## src/rtl/disp_pkg.sv

```systemverilog
// disp_pkg: shared types and constants for the display arbiter
package disp_pkg;
  typedef enum logic [1:0] {ARB_IDLE, ARB_OWN0, ARB_OWN1} arb_state_t;
  typedef logic [15:0] disp_word_t;
  localparam logic [3:0] DP_OFF = 4'b1111;
endpackage

```

## src/rtl/disp_hold_timer.sv

```systemverilog
// disp_hold_timer: loadable saturating down-counter with zero flag
module disp_hold_timer #(
  parameter int HOLD_CYCLES = 25_000_000
) (
  input  logic clk,
  input  logic reset,
  input  logic load,
  output logic zero
);
  localparam int W = $clog2(HOLD_CYCLES + 1);
  localparam logic [W-1:0] LOAD = W'(HOLD_CYCLES - 1);
  logic [W-1:0] hold_cnt;
  // reload on grant, otherwise count down and stick at zero
  always_ff @(posedge clk)
    if (reset) hold_cnt <= '0;
    else if (load) hold_cnt <= LOAD;
    else if (hold_cnt != '0) hold_cnt <= hold_cnt - W'(1);
  assign zero = hold_cnt == '0;
endmodule

```

## src/rtl/disp_share_arb.sv

```systemverilog
// disp_share_arb: round-robin display sharing with minimum hold; DISP_SHARE_ARB_OWNER_DP_EN shows owner on dp
module disp_share_arb
  import disp_pkg::*;
#(
  parameter int         HOLD_CYCLES = 25_000_000,
  parameter disp_word_t IDLE_WORD   = 16'h0000
) (
  input  logic       clk,
  input  logic       reset,
  input  logic       req0,
  input  disp_word_t data0,
  input  logic       req1,
  input  disp_word_t data1,
  output logic       gnt0,
  output logic       gnt1,
  output logic [3:0] hex3,
  output logic [3:0] hex2,
  output logic [3:0] hex1,
  output logic [3:0] hex0,
  output logic [3:0] dp_in
);
  arb_state_t state, nxt;
  logic last, nlast, load, zero;
  disp_hold_timer #(.HOLD_CYCLES(HOLD_CYCLES)) u_timer (
    .clk(clk), .reset(reset), .load(load), .zero(zero)
  );
  // next grant: tie goes to the client that did not own last; owner yields on release or expired hold
  always_comb begin
    nxt = state;
    nlast = last;
    load = 1'b0;
    case (state)
      ARB_IDLE: begin
        nxt = (req0 && (!req1 || last)) ? ARB_OWN0 : req1 ? ARB_OWN1 : ARB_IDLE;
        load = req0 || req1;
      end
      ARB_OWN0:
        if (!req0 || (zero && req1)) begin
          nxt = req1 ? ARB_OWN1 : ARB_IDLE;
          nlast = 1'b0;
          load = req1;
        end
      ARB_OWN1:
        if (!req1 || (zero && req0)) begin
          nxt = req0 ? ARB_OWN0 : ARB_IDLE;
          nlast = 1'b1;
          load = req0;
        end
      default: nxt = ARB_IDLE;
    endcase
  end
  // state, grants and display registers; display follows the owner as of this edge
  always_ff @(posedge clk)
    if (reset) begin
      state <= ARB_IDLE;
      last <= 1'b1;
      gnt0 <= 1'b0;
      gnt1 <= 1'b0;
      {hex3, hex2, hex1, hex0} <= IDLE_WORD;
      dp_in <= DP_OFF;
    end else begin
      state <= nxt;
      last <= nlast;
      gnt0 <= nxt == ARB_OWN0;
      gnt1 <= nxt == ARB_OWN1;
      {hex3, hex2, hex1, hex0} <= state == ARB_OWN0 ? data0 : state == ARB_OWN1 ? data1 : IDLE_WORD;
`ifdef DISP_SHARE_ARB_OWNER_DP_EN
      dp_in <= state == ARB_OWN0 ? 4'b1110 : state == ARB_OWN1 ? 4'b0111 : DP_OFF;
`else
      dp_in <= DP_OFF;
`endif
    end
endmodule

```

## config.mk

```make
export PLATFORM = asap7
export DESIGN_NAME = disp_share_arb
export DESIGN_NICKNAME = d
export VERILOG_FILES = /design/src/rtl/disp_pkg.sv /design/src/rtl/disp_hold_timer.sv /design/src/rtl/disp_share_arb.sv
export SDC_FILE = /design/constraint.sdc
export NUM_CORES = 1
export LEC_CHECK = 0
export BUFFER_PORTS_ARGS = -buffer_cell BUFx2_ASAP7_75t_R
export CAP_MARGIN = 20
export CORE_MARGIN = 1
export CORE_UTILIZATION = 57
export CORNER = TC
export CTS_BUF_LIST = BUFx2_ASAP7_75t_R
export CTS_CLUSTER_DIAMETER = 25
export DETAILED_ROUTE_END_ITERATION = 10
export GPL_ROUTABILITY_DRIVEN = 1
export PLACE_DENSITY = 0.84
export REMOVE_ABC_BUFFERS = 1
export SLEW_MARGIN = 20
export SYNTH_ARGS = -nofsm -noshare
export SYNTH_HDL_FRONTEND = slang
export SYNTH_SLANG_ARGS = --single-unit
export TNS_END_PERCENT = 10
```

## constraint.sdc

```tcl
# times in ps, capacitances in fF
create_clock -name clk -period 350 [get_ports clk]
set_clock_uncertainty 15 [all_clocks]
set_input_delay 17.5 -clock clk [delete_from_list [all_inputs] [get_ports clk]]
set_output_delay 17.5 -clock clk [all_outputs]
set_load 5 [all_outputs]
```

## asap7_excerpts/config.mk

```make
# From asap7/config.mk (excerpt)
# A value set with ?= is a default, which the design's own settings replace.
export DONT_USE_CELLS          = *x1p*_ASAP7* *xp*_ASAP7*
export DONT_USE_CELLS          += SDF* ICG*
export MIN_ROUTING_LAYER       ?= M2
export MIN_CLK_ROUTING_LAYER   ?= M4
export MAX_ROUTING_LAYER       ?= M7
```

## asap7_excerpts/tech.lef

```lef
# From asap7/lef/asap7_tech_1x_201209.lef (excerpt)
LAYER M2
  TYPE ROUTING ;
  DIRECTION HORIZONTAL ;
  WIDTH 0.018 ;
  PITCH 0.045 0.036 ;
END M2
LAYER M3
  TYPE ROUTING ;
  DIRECTION VERTICAL ;
  PITCH 0.036 ;
  WIDTH 0.018 ;
END M3
LAYER M4
  TYPE ROUTING ;
  DIRECTION HORIZONTAL ;
  PITCH 0.048 ;
  WIDTH 0.024 ;
END M4
LAYER M5
  TYPE ROUTING ;
  DIRECTION VERTICAL ;
  PITCH 0.048 ;
  WIDTH 0.024 ;
END M5
LAYER M6
  TYPE ROUTING ;
  DIRECTION HORIZONTAL ;
  PITCH 0.064 ;
  WIDTH 0.032 ;
END M6
LAYER M7
  TYPE ROUTING ;
  DIRECTION VERTICAL ;
  PITCH 0.064 ;
  WIDTH 0.032 ;
  TYPE ROUTING ;
  DIRECTION VERTICAL ;
END M7
# From asap7/lef/asap7sc7p5t_28_R_1x_220121a.lef (excerpt)
SITE asap7sc7p5t
  CLASS CORE ;
  SIZE 0.054 BY 0.270 ;
END asap7sc7p5t
```

## asap7_excerpts/setRC.tcl

```tcl
# From asap7/setRC.tcl (excerpt)
# kohm/um and fF/um, for estimates until the routed wires are extracted.
set_layer_rc -layer M2 -resistance 4.62311E-02 -capacitance 1.84542E-01
set_layer_rc -layer M3 -resistance 3.63251E-02 -capacitance 1.53955E-01
set_layer_rc -layer M4 -resistance 2.03083E-02 -capacitance 1.89434E-01
set_layer_rc -layer M5 -resistance 1.93005E-02 -capacitance 1.71593E-01
set_layer_rc -layer M6 -resistance 1.18619E-02 -capacitance 1.76146E-01
set_layer_rc -layer M7 -resistance 1.25311E-02 -capacitance 1.47030E-01
set_wire_rc -signal -resistance 3.23151E-02 -capacitance 1.73323E-01
set_wire_rc -clock -resistance 5.13971E-02 -capacitance 1.44549E-01
```

## asap7_excerpts/cells.lib

```liberty
/* Excerpt of the cell library that the flow read, with its values unchanged. It holds, for a
   selection of cell families, the type with the most instances after synthesis of run 1. Some cells
   of the worst setup path after layout of run 1 are included. Delay tables are given for some arcs
   of that path, cut to the rows and columns near its slews and loads. All files have the units and
   conditions of the first. Other cells, attributes and tables are omitted. */
/* asap7/lib/NLDM/asap7sc7p5t_AO_RVT_TT_nldm_211120.lib.gz */
library (asap7sc7p5t_AO_RVT_TT_nldm_211120) {
  delay_model : table_lookup;
  capacitive_load_unit (1,ff);
  leakage_power_unit : "1pW";
  time_unit : "1ps";
  voltage_unit : "1V";
  input_threshold_pct_fall : 50;
  input_threshold_pct_rise : 50;
  nom_temperature : 25;
  nom_voltage : 0.7;
  output_threshold_pct_fall : 50;
  output_threshold_pct_rise : 50;
  slew_lower_threshold_pct_fall : 10;
  slew_lower_threshold_pct_rise : 10;
  slew_upper_threshold_pct_fall : 90;
  slew_upper_threshold_pct_rise : 90;
  operating_conditions (PVT_0P7V_25C) {
    process : 1;
    temperature : 25;
    voltage : 0.7;
  }
  lu_table_template (delay_template_7x7_x1) {
    variable_1 : input_net_transition;
    variable_2 : total_output_net_capacitance;
  }
  cell (AO21x1_ASAP7_75t_R) {
    area : 0.08748;
    pin (Y) {
      direction : output;
      function : "(A1 * A2) + (B)";
      max_capacitance : 46.08;
      timing () {
        related_pin : "A2";
        timing_sense : positive_unate;
        timing_type : combinational;
        cell_rise (delay_template_7x7_x1) {
          index_1 ("10, 20");
          index_2 ("2.88, 5.76, 11.52, 23.04");
          values ( \
            "27.6304, 39.1432, 61.905, 107.305", \
            "30.5382, 42.0399, 64.8235, 110.225" \
          );
        }
      }
    }
    pin (A1) {
      direction : input;
      capacitance : 0.556025;
    }
    pin (A2) {
      direction : input;
      capacitance : 0.57002;
    }
    pin (B) {
      direction : input;
      capacitance : 0.570737;
    }
  }
  cell (AO31x2_ASAP7_75t_R) {
    area : 0.23328;
    pin (Y) {
      direction : output;
      function : "(A1 * A2 * A3) + (B)";
      max_capacitance : 92.16;
      timing () {
        related_pin : "A2";
        timing_sense : positive_unate;
        timing_type : combinational;
        cell_rise (delay_template_7x7_x1) {
          index_1 ("40, 80");
          index_2 ("1.44, 2.88");
          values ( \
            "28.5188, 32.259", \
            "34.3577, 38.1391" \
          );
        }
      }
    }
    pin (A1) {
      direction : input;
      capacitance : 1.10756;
    }
    pin (A2) {
      direction : input;
      capacitance : 1.03094;
    }
    pin (A3) {
      direction : input;
      capacitance : 1.02065;
    }
    pin (B) {
      direction : input;
      capacitance : 0.911775;
    }
  }
}
/* asap7/lib/NLDM/asap7sc7p5t_INVBUF_RVT_TT_nldm_220122.lib.gz */
library (asap7sc7p5t_INVBUF_RVT_TT_nldm_211120) {
  cell (INVx1_ASAP7_75t_R) {
    area : 0.04374;
    leakage_power () {
      value : 51.1588;
    }
    pin (Y) {
      direction : output;
      function : "!A";
      max_capacitance : 46.08;
    }
    pin (A) {
      direction : input;
      capacitance : 0.619928;
    }
  }
}
/* asap7/lib/NLDM/asap7sc7p5t_OA_RVT_TT_nldm_211120.lib.gz */
library (asap7sc7p5t_OA_RVT_TT_nldm_211120) {
  lu_table_template (delay_template_7x7_x1) {
    variable_1 : input_net_transition;
    variable_2 : total_output_net_capacitance;
  }
  cell (OA31x2_ASAP7_75t_R) {
    area : 0.2187;
    pin (Y) {
      direction : output;
      function : "(A1 * B1) + (A2 * B1) + (A3 * B1)";
      max_capacitance : 92.16;
      timing () {
        related_pin : "A1";
        timing_sense : positive_unate;
        timing_type : combinational;
        cell_rise (delay_template_7x7_x1) {
          index_1 ("80, 160");
          index_2 ("1.44, 2.88");
          values ( \
            "48.8589, 52.9174", \
            "63.0515, 67.3763" \
          );
        }
      }
    }
    pin (A1) {
      direction : input;
      capacitance : 0.881756;
    }
    pin (A2) {
      direction : input;
      capacitance : 0.886317;
    }
    pin (A3) {
      direction : input;
      capacitance : 1.06364;
    }
    pin (B1) {
      direction : input;
      capacitance : 0.5018;
    }
  }
}
/* asap7/lib/NLDM/asap7sc7p5t_SEQ_RVT_TT_nldm_220123.lib */
library (asap7sc7p5t_SEQ_RVT_TT_nldm_220123) {
  lu_table_template (delay_template_7x7) {
    variable_1 : input_net_transition;
    variable_2 : total_output_net_capacitance;
  }
  cell (DFFHQNx1_ASAP7_75t_R) {
    area : 0.2916;
    leakage_power () {
      value : 229.737;
    }
    pin (QN) {
      direction : output;
      function : "IQN";
      max_capacitance : 46.08;
      timing () {
        related_pin : "CLK";
        timing_sense : non_unate;
        timing_type : rising_edge;
        cell_rise (delay_template_7x7) {
          index_1 ("20, 40");
          index_2 ("0.72, 1.44, 2.88");
          values ( \
            "51.8696, 56.7494, 64.6866", \
            "57.2704, 62.1524, 70.0953" \
          );
        }
      }
    }
    pin (CLK) {
      direction : input;
      capacitance : 0.474736;
    }
    pin (D) {
      direction : input;
      capacitance : 0.558822;
    }
    ff (IQN,IQNN) {
      clocked_on : "CLK";
      next_state : "!D";
    }
  }
}
/* asap7/lib/NLDM/asap7sc7p5t_SIMPLE_RVT_TT_nldm_211120.lib.gz */
library (asap7sc7p5t_SIMPLE_RVT_TT_nldm_211120) {
  lu_table_template (delay_template_7x7_x1) {
    variable_1 : input_net_transition;
    variable_2 : total_output_net_capacitance;
  }
  cell (AND2x2_ASAP7_75t_R) {
    area : 0.08748;
    leakage_power () {
      value : 149.786;
    }
    pin (Y) {
      direction : output;
      function : "(A * B)";
      max_capacitance : 92.16;
      timing () {
        related_pin : "A";
        timing_sense : positive_unate;
        timing_type : combinational;
        cell_rise (delay_template_7x7_x1) {
          index_1 ("20, 40");
          index_2 ("2.88, 5.76, 11.52");
          values ( \
            "26.7769, 33.0713, 44.8158", \
            "30.6699, 37.0588, 48.8393" \
          );
        }
      }
    }
    pin (A) {
      direction : input;
      capacitance : 0.483326;
    }
    pin (B) {
      direction : input;
      capacitance : 0.526322;
    }
  }
  cell (AND4x1_ASAP7_75t_R) {
    area : 0.10206;
    pin (Y) {
      direction : output;
      function : "(A * B * C * D)";
      max_capacitance : 46.08;
      timing () {
        related_pin : "B";
        timing_sense : positive_unate;
        timing_type : combinational;
        cell_rise (delay_template_7x7_x1) {
          index_1 ("20, 40");
          index_2 ("2.88, 5.76");
          values ( \
            "42.3627, 54.6418", \
            "46.6872, 59.0501" \
          );
        }
      }
    }
    pin (A) {
      direction : input;
      capacitance : 0.59462;
    }
    pin (B) {
      direction : input;
      capacitance : 0.552521;
    }
    pin (C) {
      direction : input;
      capacitance : 0.549304;
    }
    pin (D) {
      direction : input;
      capacitance : 0.567779;
    }
  }
}
```

Yosys cells after proc, flatten, opt, wreduce, memory -nomap -nowiden
Index checks and enable logic that the tools add are counted.
Widths: inputs -> output; s select.
- bits of input ports: 36
- output and inout port bits: 22
- word-level logic and storage cells: 49
- bits in registers: 46
- add/sub/neg operators: 1
- reductions and logical operators: 16
- eq/ne operators: 6
- multiplexer cells: 16
- operator list (operator ; number):
    $mux 25 ; 2
    $mux 16 ; 2
    $logic_not 25->1 ; 1
    $reduce_bool 25->1 ; 1
    $sub 25x1->25 const B ; 1
    $mux 2 ; 4
    $pmux 2 s3 ; 1
    $mux 1 ; 5
    $eq 2x1->1 const B ; 2
    $eq 2x2->1 const B ; 2
    $logic_or 1x1->1 ; 4
    $ne 2x2->1 const B ; 2
    $reduce_bool 2->1 ; 2
    $logic_and 1x1->1 ; 3
    $pmux 1 s3 ; 1
    $reduce_and 3->1 ; 1
    $logic_not 1->1 ; 2
    $logic_not 2->1 ; 1
    $pmux 1 s2 ; 1
    $reduce_or 2->1 ; 1

Logic depth before layout (Yosys ltp)
Gate-level depths: netlist of run 1.
- word-level depth: 6
- mapped depth: 7
- mapped depth without buffers: 5

Modules after synthesis
From an unflattened synthesis of run 1, not the netlist that was laid out.
- cells, all modules: 250
- area, all modules: 33.170 um2
- by module, submodules not included (module ; area an instance (um2) ; sequential area each (um2) ; instances ; cells each):
    disp_hold_timer ; 20.237 ; 7.290 ; 1 ; 148
    disp_share_arb ; 12.932 ; 5.540 ; 1 ; 102

Worst setup path after synthesis of run 1
No wires, ideal clock.
- path kind: register to register
- start: register u_timer.hold_cnt[2]
- end: register u_timer.hold_cnt[22]
- library setup time: 5.7 ps
- setup slack: 66.6 ps
- arrival time: 262.7 ps
- stages on the path, launching flop included: 7
- cells stage by stage: DFFHQNx1 AND5x2 AND2x4 BUFx3 AND4x2 XNOR2x2 OA21x2
- word-level cells in the longest chain between the ends: 6
- elaborated cells between the ends (all ways): 13
- classes of those cells: 1 x add/sub; 5 x mux; 7 x reduce/logical
- RTL lines (what ; RTL line ; text):
    from (decl) ; disp_hold_timer.sv:12 ; logic [W-1:0] hold_cnt;
    from (signal assigned) ; disp_hold_timer.sv:17 ; else if (hold_cnt != '0) hold_cnt <= hold_cnt - W'(1);
    branches (longest 6 deep; another with $sub 25x1->25) ; n/a ;
Several ways; the timed one is not identified. The select of a mux whose other input is x is not followed.
A chain may end at the register's enable or synchronous reset.

Worst setup path after layout of run 1
- start: register u_timer.hold_cnt[8]
- end: register u_timer.hold_cnt[5]
- word-level cells in the longest chain between the ends: 6
- elaborated cells between the ends (all ways): 11
- classes of those cells: 4 x mux; 7 x reduce/logical
- RTL lines (what ; RTL line ; text):
    $logic_not 25->1 ; disp_hold_timer.sv:18 ; assign zero = hold_cnt == '0;
    $logic_and 1x1->1 (on tied branches) ; disp_share_arb.sv:44, disp_share_arb.sv:38 ;
    $logic_or 1x1->1 (on tied branches) ; disp_share_arb.sv:44, disp_share_arb.sv:38 ;
    $mux 1 (on tied branches) ; disp_share_arb.sv:44, disp_share_arb.sv:38 ;
    $pmux 1 s3 ; disp_share_arb.sv:32 ; case (state)
    $mux 25 or $reduce_bool 2->1 (tied branches) ; n/a ;
Parallel ways exist; a longest one is shown, timed or not.

Cells and area after synthesis of run 1, for the excerpt's cell types
- cells by type (cell type ; number ; area (um2)):
    DFFHQNx1 ; 44 ; 12.830
    AND2x2 ; 35 ; 3.062
    INVx1 ; 32 ; 1.400
    AO21x1 ; 11 ; 0.962
    AND4x1 ; 6 ; 0.612
    AO31x2 ; 2 ; 0.467
    OA31x2 ; 2 ; 0.437
    other types (28) ; 132 ; 14.682
    all cells ; 264 ; 34.453

Cell delays on the worst setup path of the routed design of run 1
With extracted wires. A load is pins plus wire; the timer also models wire resistance, so a delay can differ from the table's value at that load.
- path kind: register to register
- clock arrival at the launching flip-flop: 54.4 ps
- arcs (cell type ; arc ; transitions ; input wire delay (ps) ; input transition (ps) ; fanout ; load capacitance (fF) ; arc delay (ps) ; output arrival (ps)):
    DFFHQNx1 ; CLK->QN ; rise->rise ; 0.0 ; 37.9 ; 4 ; 2.74 ; 68.7 ; 123.0
    AND4x1 ; B->Y ; rise->rise ; 0.1 ; 36.2 ; 4 ; 3.08 ; 46.6 ; 169.7
    AND2x2 ; A->Y ; rise->rise ; 0.3 ; 35.6 ; 15 ; 10.86 ; 45.7 ; 215.7
    AO31x2 ; A2->Y ; rise->rise ; 1.9 ; 55.6 ; 3 ; 2.86 ; 34.4 ; 252.1
    AO21x1 ; A2->Y ; rise->rise ; 0.1 ; 19.3 ; 11 ; 8.62 ; 52.8 ; 305.0
    OA31x2 ; A1->Y ; rise->rise ; 0.6 ; 83.0 ; 1 ; 0.67 ; 47.2 ; 352.8
- arrival time: 352.8 ps
- required time: 378.6 ps
- setup slack: 25.8 ps

==> flow_summary.toml, run 1 <==
[timing]
fin_crit_ps = 324
rsz0062_at_grt = "no"
maxSlewHeadroom_pct = 65.1
max_freq_mhz = 3080
hold_viol = 0
period_share_pct = 92.6
slew_violations = 0
tns_ps = 0
tightest_slew_ps = 112
setup_violations = 0

[critical_path]
required_ps = 379
critPathMaxFanout = 15
crit_path_end_kind = "register"
timing_worst_setup_path_type = "register to register"
start_kind = "register"
cp_data_arrival_time_ps = 353

[outcome]
status = "finished clean"

[detailed_routing]
route.final.wire_length_microns = 803
via_per_inst = 6.56
routed-via-count = 2894
final_antenna_net_count = 0
route.detailed.drc = 0
drtIter0Drc = 91
post_drt_wl_per_cell_microns = 1.82
first_pass_iters = 4

[die]
die_area_sq_um = 95.5
die_h_microns = 9.77
start_util_pct = 59.0
core-area_sq_um = 58.4
ios = 58
dieWidth_microns = 9.77
rows = 28

[yosys]
synth_cells = 264
ys_seq_elements = 44
syn_area_sq_um = 34.5
synth_area_leaders = "DFFHQNx1, AND2x2, AO22x1"
synth_cell_types = 35
ys_warn_count = 1
synthFlopType = "DFFHQNx1"
synth_top_area_share_pct = 37.2
avgSynthCellArea_sq_um = 0.131
synthArstFlopShare_pct = 0
ys_seq_area_share_pct = 37.2
synth_top_area_cell = "DFFHQNx1"

[clock_tree]
clockBufferDepth = 2
numClockSinks = 44
cts_tree = "done"
clock-root-buffer = "BUFx2"
clkLatencyLatePin_ps = 55
cts_setup_buffers = 0
htreeDepth = 2
cts_buffers = 5
cts.clk_slew.worst_paths_ps = 38

[cells_and_area]
drive_gt1_share_pct = 56.1
final_cells = 441
layout_commonest_cell = "BUFx2"
syn2layout_area_growth_pct = 29.8
final_util_pct = 76.6
nets = 421
insertedDiodeCount = 0
final_cell_mix = "BUFx2, DFFHQNx1, AND2x2"
nFillCells = 264

[global_routing]
grt_pass1_wl_mm = 1.31
track_usage_pct = 10.6
overflow = 0
grt_pass1_vias = 2889
grt_max_degree = 18

[run]
drv_cap = 0

[power]
power_mw = 0.334
power.density_nw_per_um2 = 7460
vdd.ir_drop.worst_uv = 2540
p_leak_nw = 39.1

[place]
dpl.hpwl_microns = 471
dp.cells = 364
io_buffers = 53
place_congestion = 0.570

[hold_path]
worstHoldPathType = "primary input to register"
==> state kept, by name (all words and copies together) (netlist names) <==
register,cells
hex1,4
hex3,4
last,1
hex0,4
state,1
hex2,4
u_timer.hold_cnt,25
gnt1,1
==> power breakdown <==
part / leakage [nW] / internal (mW) / total (mW) / switching (mW)
registers: 9.87 / 0.161 / 0.171 / 0.0106
logic: 28.8 / 0.0514 / 0.0995 / 0.0481
clock network: 0.443 / 0.0162 / 0.0627 / 0.0465
==> path summary, 6_finish.rpt <==
kind                                            from              endpoint  slack [ps]  cells past startpoint
worst max-delay path             u_timer.hold_cnt[8]   u_timer.hold_cnt[5]          26                      5
worst min-delay path                            req1                  gnt1           5                      4
worst max register to register   u_timer.hold_cnt[8]   u_timer.hold_cnt[5]          26                      5
worst min register to register  u_timer.hold_cnt[11]  u_timer.hold_cnt[11]          57                      2
==> synth_stat cells, types with 4 or more instances <==
cell type,n
AO21x1,11
AND5x1,5
DFFHQNx1,44
AND3x1,16
AND4x1,6
OA21x2,20
AND4x2,5
INVx1,32
NOR2x1,4
BUFx3,4
XNOR2x2,7
AO22x1,16
BUFx2,11
AND2x2,35
OR4x1,5
NAND2x1,10
==> cell families after synthesis <==
| group | share of synthesized area, % |
|---|---|
| simple gates | 27.4 |
| compound gates | 23.2 |
| buf+inv | 7.83 |
| flops | 37.2 |
| xor+xnor | 4.19 |
| other cells | 0.127 |
==> metrics by stage <==
stage | hold slack, ps | setup slack [ps] | instance area (sq um)
2_1_floorplan | -1.03 | 52.0 | 33.3
3_3_place_gp | 34.5 | 36.2 | 39.1
5_1_grt | 2.99 | 17.7 | 44.7
4_1_cts | 3.38 | 28.5 | 44.7
3_5_place_dp | 34.7 | 31.7 | 39.1
6_report | 4.77 | 25.8 | 44.7
==> worst max-delay path, cell delays in order, from the launching register on <==
cell      delay (ps)
DFFHQNx1          69
AND4x1            47
AND2x2            46
AO31x2            34
AO21x1            53
OA31x2            47
==> layout make-up <==
| type | instances | area, sq um | area share (%) |
|---|---|---|---|
| tie cells | 4 | 0.175 | 0.391 |
| flip-flops and latches | 44 | 12.8 | 28.7 |
| repair buffers | 127 | 9.32 | 20.8 |
| clock buffers | 5 | 0.365 | 0.815 |
| clock inverters | 2 | 0.117 | 0.261 |
| multi-input cells | 171 | 18.9 | 42.2 |
| inverters | 32 | 1.40 | 3.13 |
| well taps | 56 | 1.63 | 3.65 |
==> per-layer routing <==
layer  share of wire, %  up-vias  routed length [microns]  track usage (%)
M7                    0        -                        0                0
M4                  8.0       53                       64             2.05
M3                   54      197                      430             24.2
M2                   33     1490                      262             20.4
M6                    0        0                        0                0
M1                    -     1154                        -                -
M5                  5.6        0                       45             4.19
==> what timing repair did <==
item / CTS / global route
hold endpoints to repair: 27 / 0
hold buffers: 70 / 0
setup endpoints to repair: 0 / 0
gates resized for setup: 0 / 0
Power figures use the tool's default switching activity.
==> run 2: changes to the inputs <==
- CORE_ASPECT_RATIO: default -> 1.2
==> flow_summary.toml, run 2 (synthesis results as in run 1) <==
[detailed_routing]
drtIter0Drc = 68
first_pass_iters = 2
final_antenna_net_count = 0
post_drt_wl_per_cell_microns = 1.82
routed-via-count = 2946
wl_m3_microns = 406
route.detailed.drc = 0
wl_m4_microns = 112
routedLengthm2_microns = 271
highest_layer = "M5"
route.final.wire_length_microns = 815
via_per_inst = 6.58

[critical_path]
critPathTopFamily = "compound AO/OA/AOI/OAI gates"
critPathMaxFanout = 11
reg2reg_depth = 5
path_buf_inv = 0
required_ps = 379
cp_data_arrival_time_ps = 354
crit_path_end_kind = "register"
timing.rr.start = "u_timer.hold_cnt[20]"
crit_start = "u_timer.hold_cnt[20]"
worst-path-stages = 5
start_kind = "register"
r2r_slack_ps = 24
slowest_stage = "DFFHQNx1"
cpPeakStageDelay_ps = 75
crit_path_cell_trace = "AND4x2 -> AND3x1 -> AO31x2 -> AO21x1 -> OA31x2"
timing_worst_setup_path_type = "register to register"

[cells_and_area]
final_cells = 448
insertedDiodeCount = 0
nets = 422
nFillCells = 244
regMostFlops = "u_timer.hold_cnt"
largest_reg_flops = 25
drive_gt1_share_pct = 56.2
final_util_pct = 76.6
layout_commonest_cell = "BUFx2"
final_cell_mix = "BUFx2, DFFHQNx1, AND2x2"
syn2layout_area_growth_pct = 30.6

[power]
p_leak_nw = 39.3
vdd.ir_drop.worst_uv = 2160
power_mw = 0.337
power.density_nw_per_um2 = 7500

[clock_tree]
htreeDepth = 2
clkLatencyLatePin_ps = 56
cts_tree = "done"
clock-root-buffer = "BUFx2"
cts.clk_slew.worst_paths_ps = 42
cts_setup_buffers = 0
cts_buffers = 5
clockBufferDepth = 2
numClockSinks = 44

[timing]
maxSlewHeadroom_pct = 70.8
slew_violations = 0
fin_crit_ps = 326
hold_viol = 0
max_freq_mhz = 3070
tns_ps = 0
period_share_pct = 93.0
tightest_slew_ps = 93.5
setup_violations = 0
whs_ps = 10.5
rsz0062_at_grt = "no"

[global_routing]
overflow = 0
grt_pass1_vias = 2823
grt_pass1_wl_mm = 1.33
grt_max_degree = 24
track_usage_pct = 11.0

[hold_path]
hp-start = "req0"
hold_path_depth = 4
worstHoldPathType = "primary input to register"

[die]
die_h_microns = 10.5
ios = 58
rows = 31
die_area_sq_um = 95.7
dieWidth_microns = 9.10
core-area_sq_um = 58.8
start_util_pct = 58.6

[place]
dpl.hpwl_microns = 492
place_congestion = 0.587
io_buffers = 53
dp.cells = 370

[outcome]
status = "finished clean"

[run]
drv_cap = 0
-- run 2: cell types whose count changed in the layout (fill, tap and decap cells not counted) --
cell,previous run,this run
INVx2,2,0
INVx3,0,2
BUFx2,128,129
-- run 2: what timing repair did --
item,CTS,global route
hold buffers,71,0
resized for setup,0,0
endpoints found under the hold margin,27,0
-- run 2: area by class of cell --
cell class                      count  area [sq um]  share of cell area (%)
Inverter                           32          1.40                    3.11
Multi-Input combinational cell    171          18.9                    42.0
Timing Repair Buffer              128          9.39                    20.9
Clock inverter                      2         0.146                   0.324
Tie cell                            4         0.175                   0.389
Tap cell                           62          1.81                    4.02
Clock buffer                        5         0.365                   0.810
Sequential cell                    44          12.8                    28.5
-- run 2: routing by layer --
metal / vias to the layer above / global-route usage, %
M1: 1156 / -
M6: 0 / 0
M2: 1511 / 22.0
M7: - / 0
M3: 257 / 22.8
M5: 0 / 3.37
M4: 22 / 5.69
-- run 2: report_power, final --
group | internal [mW] | switching (mW) | total (mW)
clock | 0.0171 | 0.0491 | 0.0662
sequential | 0.161 | 0.0106 | 0.171
combinational | 0.0515 | 0.0482 | 0.0997
total | 0.229 | 0.108 | 0.337
-- run 2: path summary, 6_finish.rpt --
| path | end |
|---|---|
| worst min-delay path | last |
| worst min register to register | u_timer.hold_cnt[11] |
| worst max-delay path | u_timer.hold_cnt[5] |
| worst max register to register | u_timer.hold_cnt[5] |
-- run 2: worst reg2reg max path, delay by kind of cell, from the launching register on --
family	cells	stage delay, ps
flip-flops	1	75
AO/OA/AOI/OAI	3	130
AND/OR/NAND/NOR	2	93
-- run 2: per-stage QoR --
| step | worst slack, ps | area (sq um) |
|---|---|---|
| after floorplan | 52.0 | 33.3 |
| after global placement | 33.8 | 39.3 |
| after detailed placement | 31.1 | 39.3 |
| after CTS | 27.3 | 45.0 |
| after global routing | 18.8 | 45.0 |
| final | 24.4 | 45.0 |
==> run 3: changes to the inputs <==
- REMOVE_ABC_BUFFERS: 1 -> default
- SLEW_MARGIN: 20 -> default
==> flow_summary.toml, run 3 (synthesis results as in run 1) <==
[cells_and_area]
syn2layout_area_growth_pct = 30.3
final_cell_mix = "BUFx2, DFFHQNx1, AND2x2"
multiInputGateArea_sq_um = 18.9
regMostFlops = "u_timer.hold_cnt"
layout_commonest_cell = "BUFx2"
largest_reg_flops = 25
nFillCells = 228
seq_area_sq_um = 12.8
drive_gt1_share_pct = 56.1
nets = 421
insertedDiodeCount = 0

[detailed_routing]
route.final.wire_length_microns = 838
post_drt_wl_per_cell_microns = 1.87
route.detailed.drc = 0
drtIter0Drc = 28
first_pass_iters = 2
via_per_inst = 6.70
final_antenna_net_count = 0
routed-via-count = 2997

[power]
power.density_nw_per_um2 = 7490
vdd.ir_drop.worst_uv = 1630
p_leak_nw = 39.1
power_mw = 0.336

[timing]
rsz0062_at_grt = "no"
maxSlewHeadroom_pct = 71.6
tns_ps = 0
slew_violations = 0
fin_crit_ps = 327
tightest_slew_ps = 91.0
hold_viol = 0
setup_violations = 0
max_freq_mhz = 3060
period_share_pct = 93.3

[hold_path]
worstHoldPathType = "primary input to register"
hold_end = "hex2[3]"
hp-start = "data1[11]"
hold_path_depth = 5

[die]
dieWidth_microns = 9.10
core-area_sq_um = 58.8
start_util_pct = 58.6
rows = 31
die_area_sq_um = 95.7
ios = 58
die_h_microns = 10.5

[clock_tree]
cts_hold_buf = 71
clkLatencyLatePin_ps = 58
numClockSinks = 44
cts_setup_buffers = 0
cts_tree = "done"
cts.clk_slew.worst_paths_ps = 43
htreeDepth = 2
cts_buffers = 5
clock-root-buffer = "BUFx2"
cts_resized = 0
clockBufferDepth = 2

[critical_path]
slowest_stage = "DFFHQNx1"
critPathTopFamily = "compound AO/OA/AOI/OAI gates"
cpPeakStageDelay_ps = 68
cp_data_arrival_time_ps = 356
critPathMaxFanout = 15
crit_path_end_kind = "register"
path_buf_inv = 0
timing_worst_setup_path_type = "register to register"
reg2reg_depth = 5
worst-path-stages = 5
r2r_end = "u_timer.hold_cnt[5]"
crit_path_cell_trace = "AND4x1 -> AND2x2 -> AO31x2 -> AO21x1 -> OA31x2"
required_ps = 379
timing.rr.start = "u_timer.hold_cnt[8]"
r2r_slack_ps = 23
start_kind = "register"

[place]
dpl.hpwl_microns = 475
io_buffers = 53
place_congestion = 0.553

[global_routing]
grt_pass1_vias = 2840
grt_max_degree = 27
track_usage_pct = 11.3
overflow = 0
grt_pass1_wl_mm = 1.36

[run]
drv_cap = 0

[outcome]
status = "finished clean"
## run 3: cell types whose count changed in the layout (fill, tap and decap cells not counted)
cell	previous run	this run
BUFx3	4	3
INVx2	0	1
INVx3	2	0
INVx4	0	1
## run 3: how the worst max path moves through the flow
stage	start	to	slack, ps
floorplan	u_timer.hold_cnt[2]	u_timer.hold_cnt[22]	67
global placement	u_timer.hold_cnt[8]	u_timer.hold_cnt[5]	36
detailed placement	u_timer.hold_cnt[3]	u_timer.hold_cnt[5]	29
CTS	u_timer.hold_cnt[10]	u_timer.hold_cnt[5]	27
global route	u_timer.hold_cnt[10]	u_timer.hold_cnt[5]	18
finish	u_timer.hold_cnt[8]	u_timer.hold_cnt[5]	23
## run 3: cell type report
cell class                      count  share of cell area (%)
Clock buffer                        5                   0.812
Clock inverter                      2                   0.325
Inverter                           32                    3.12
Multi-Input combinational cell    171                    42.0
Sequential cell                    44                    28.6
Tap cell                           62                    4.03
Tie cell                            4                   0.390
Timing Repair Buffer              127                    20.7
## run 3: through the flow
stage | hold slack (ps) | cells | utilization (%) | setup slack [ps] | cell area (sq um)
finish | 8.92 | 447 | 76.4 | 23.3 | 44.9
global route | 8.59 | 447 | 76.4 | 17.5 | 44.9
CTS | 8.67 | 447 | 76.4 | 27.2 | 44.9
detailed placement | 33.9 | 369 | 66.7 | 29.3 | 39.2
global placement | 33.5 | 369 | 66.7 | 35.8 | 39.2
floorplan | 9.25 | 267 | - | 66.6 | 34.6
## run 3: worst reg2reg max path, stage delays in order, from the launching register on
cell and delay [ps]:
DFFHQNx1 68, AND4x1 47, AND2x2 47, AO31x2 36, AO21x1 54, OA31x2 50
## run 3: where the power goes
group	leakage [nW]	switching [mW]	total, mW	internal (mW)
registers	9.87	0.0108	0.172	0.161
clock network	0.495	0.0484	0.0652	0.0168
logic	28.8	0.0482	0.0993	0.0511
total	39.1	0.107	0.336	0.229
## run 3: layer usage
layer / track usage [%] / wire (microns)
M2: 23.6 / 280
M3: 22.2 / 402
M4: 6.00 / 127
M5: 3.63 / 28
M6: 0 / 0
M7: 0 / 0
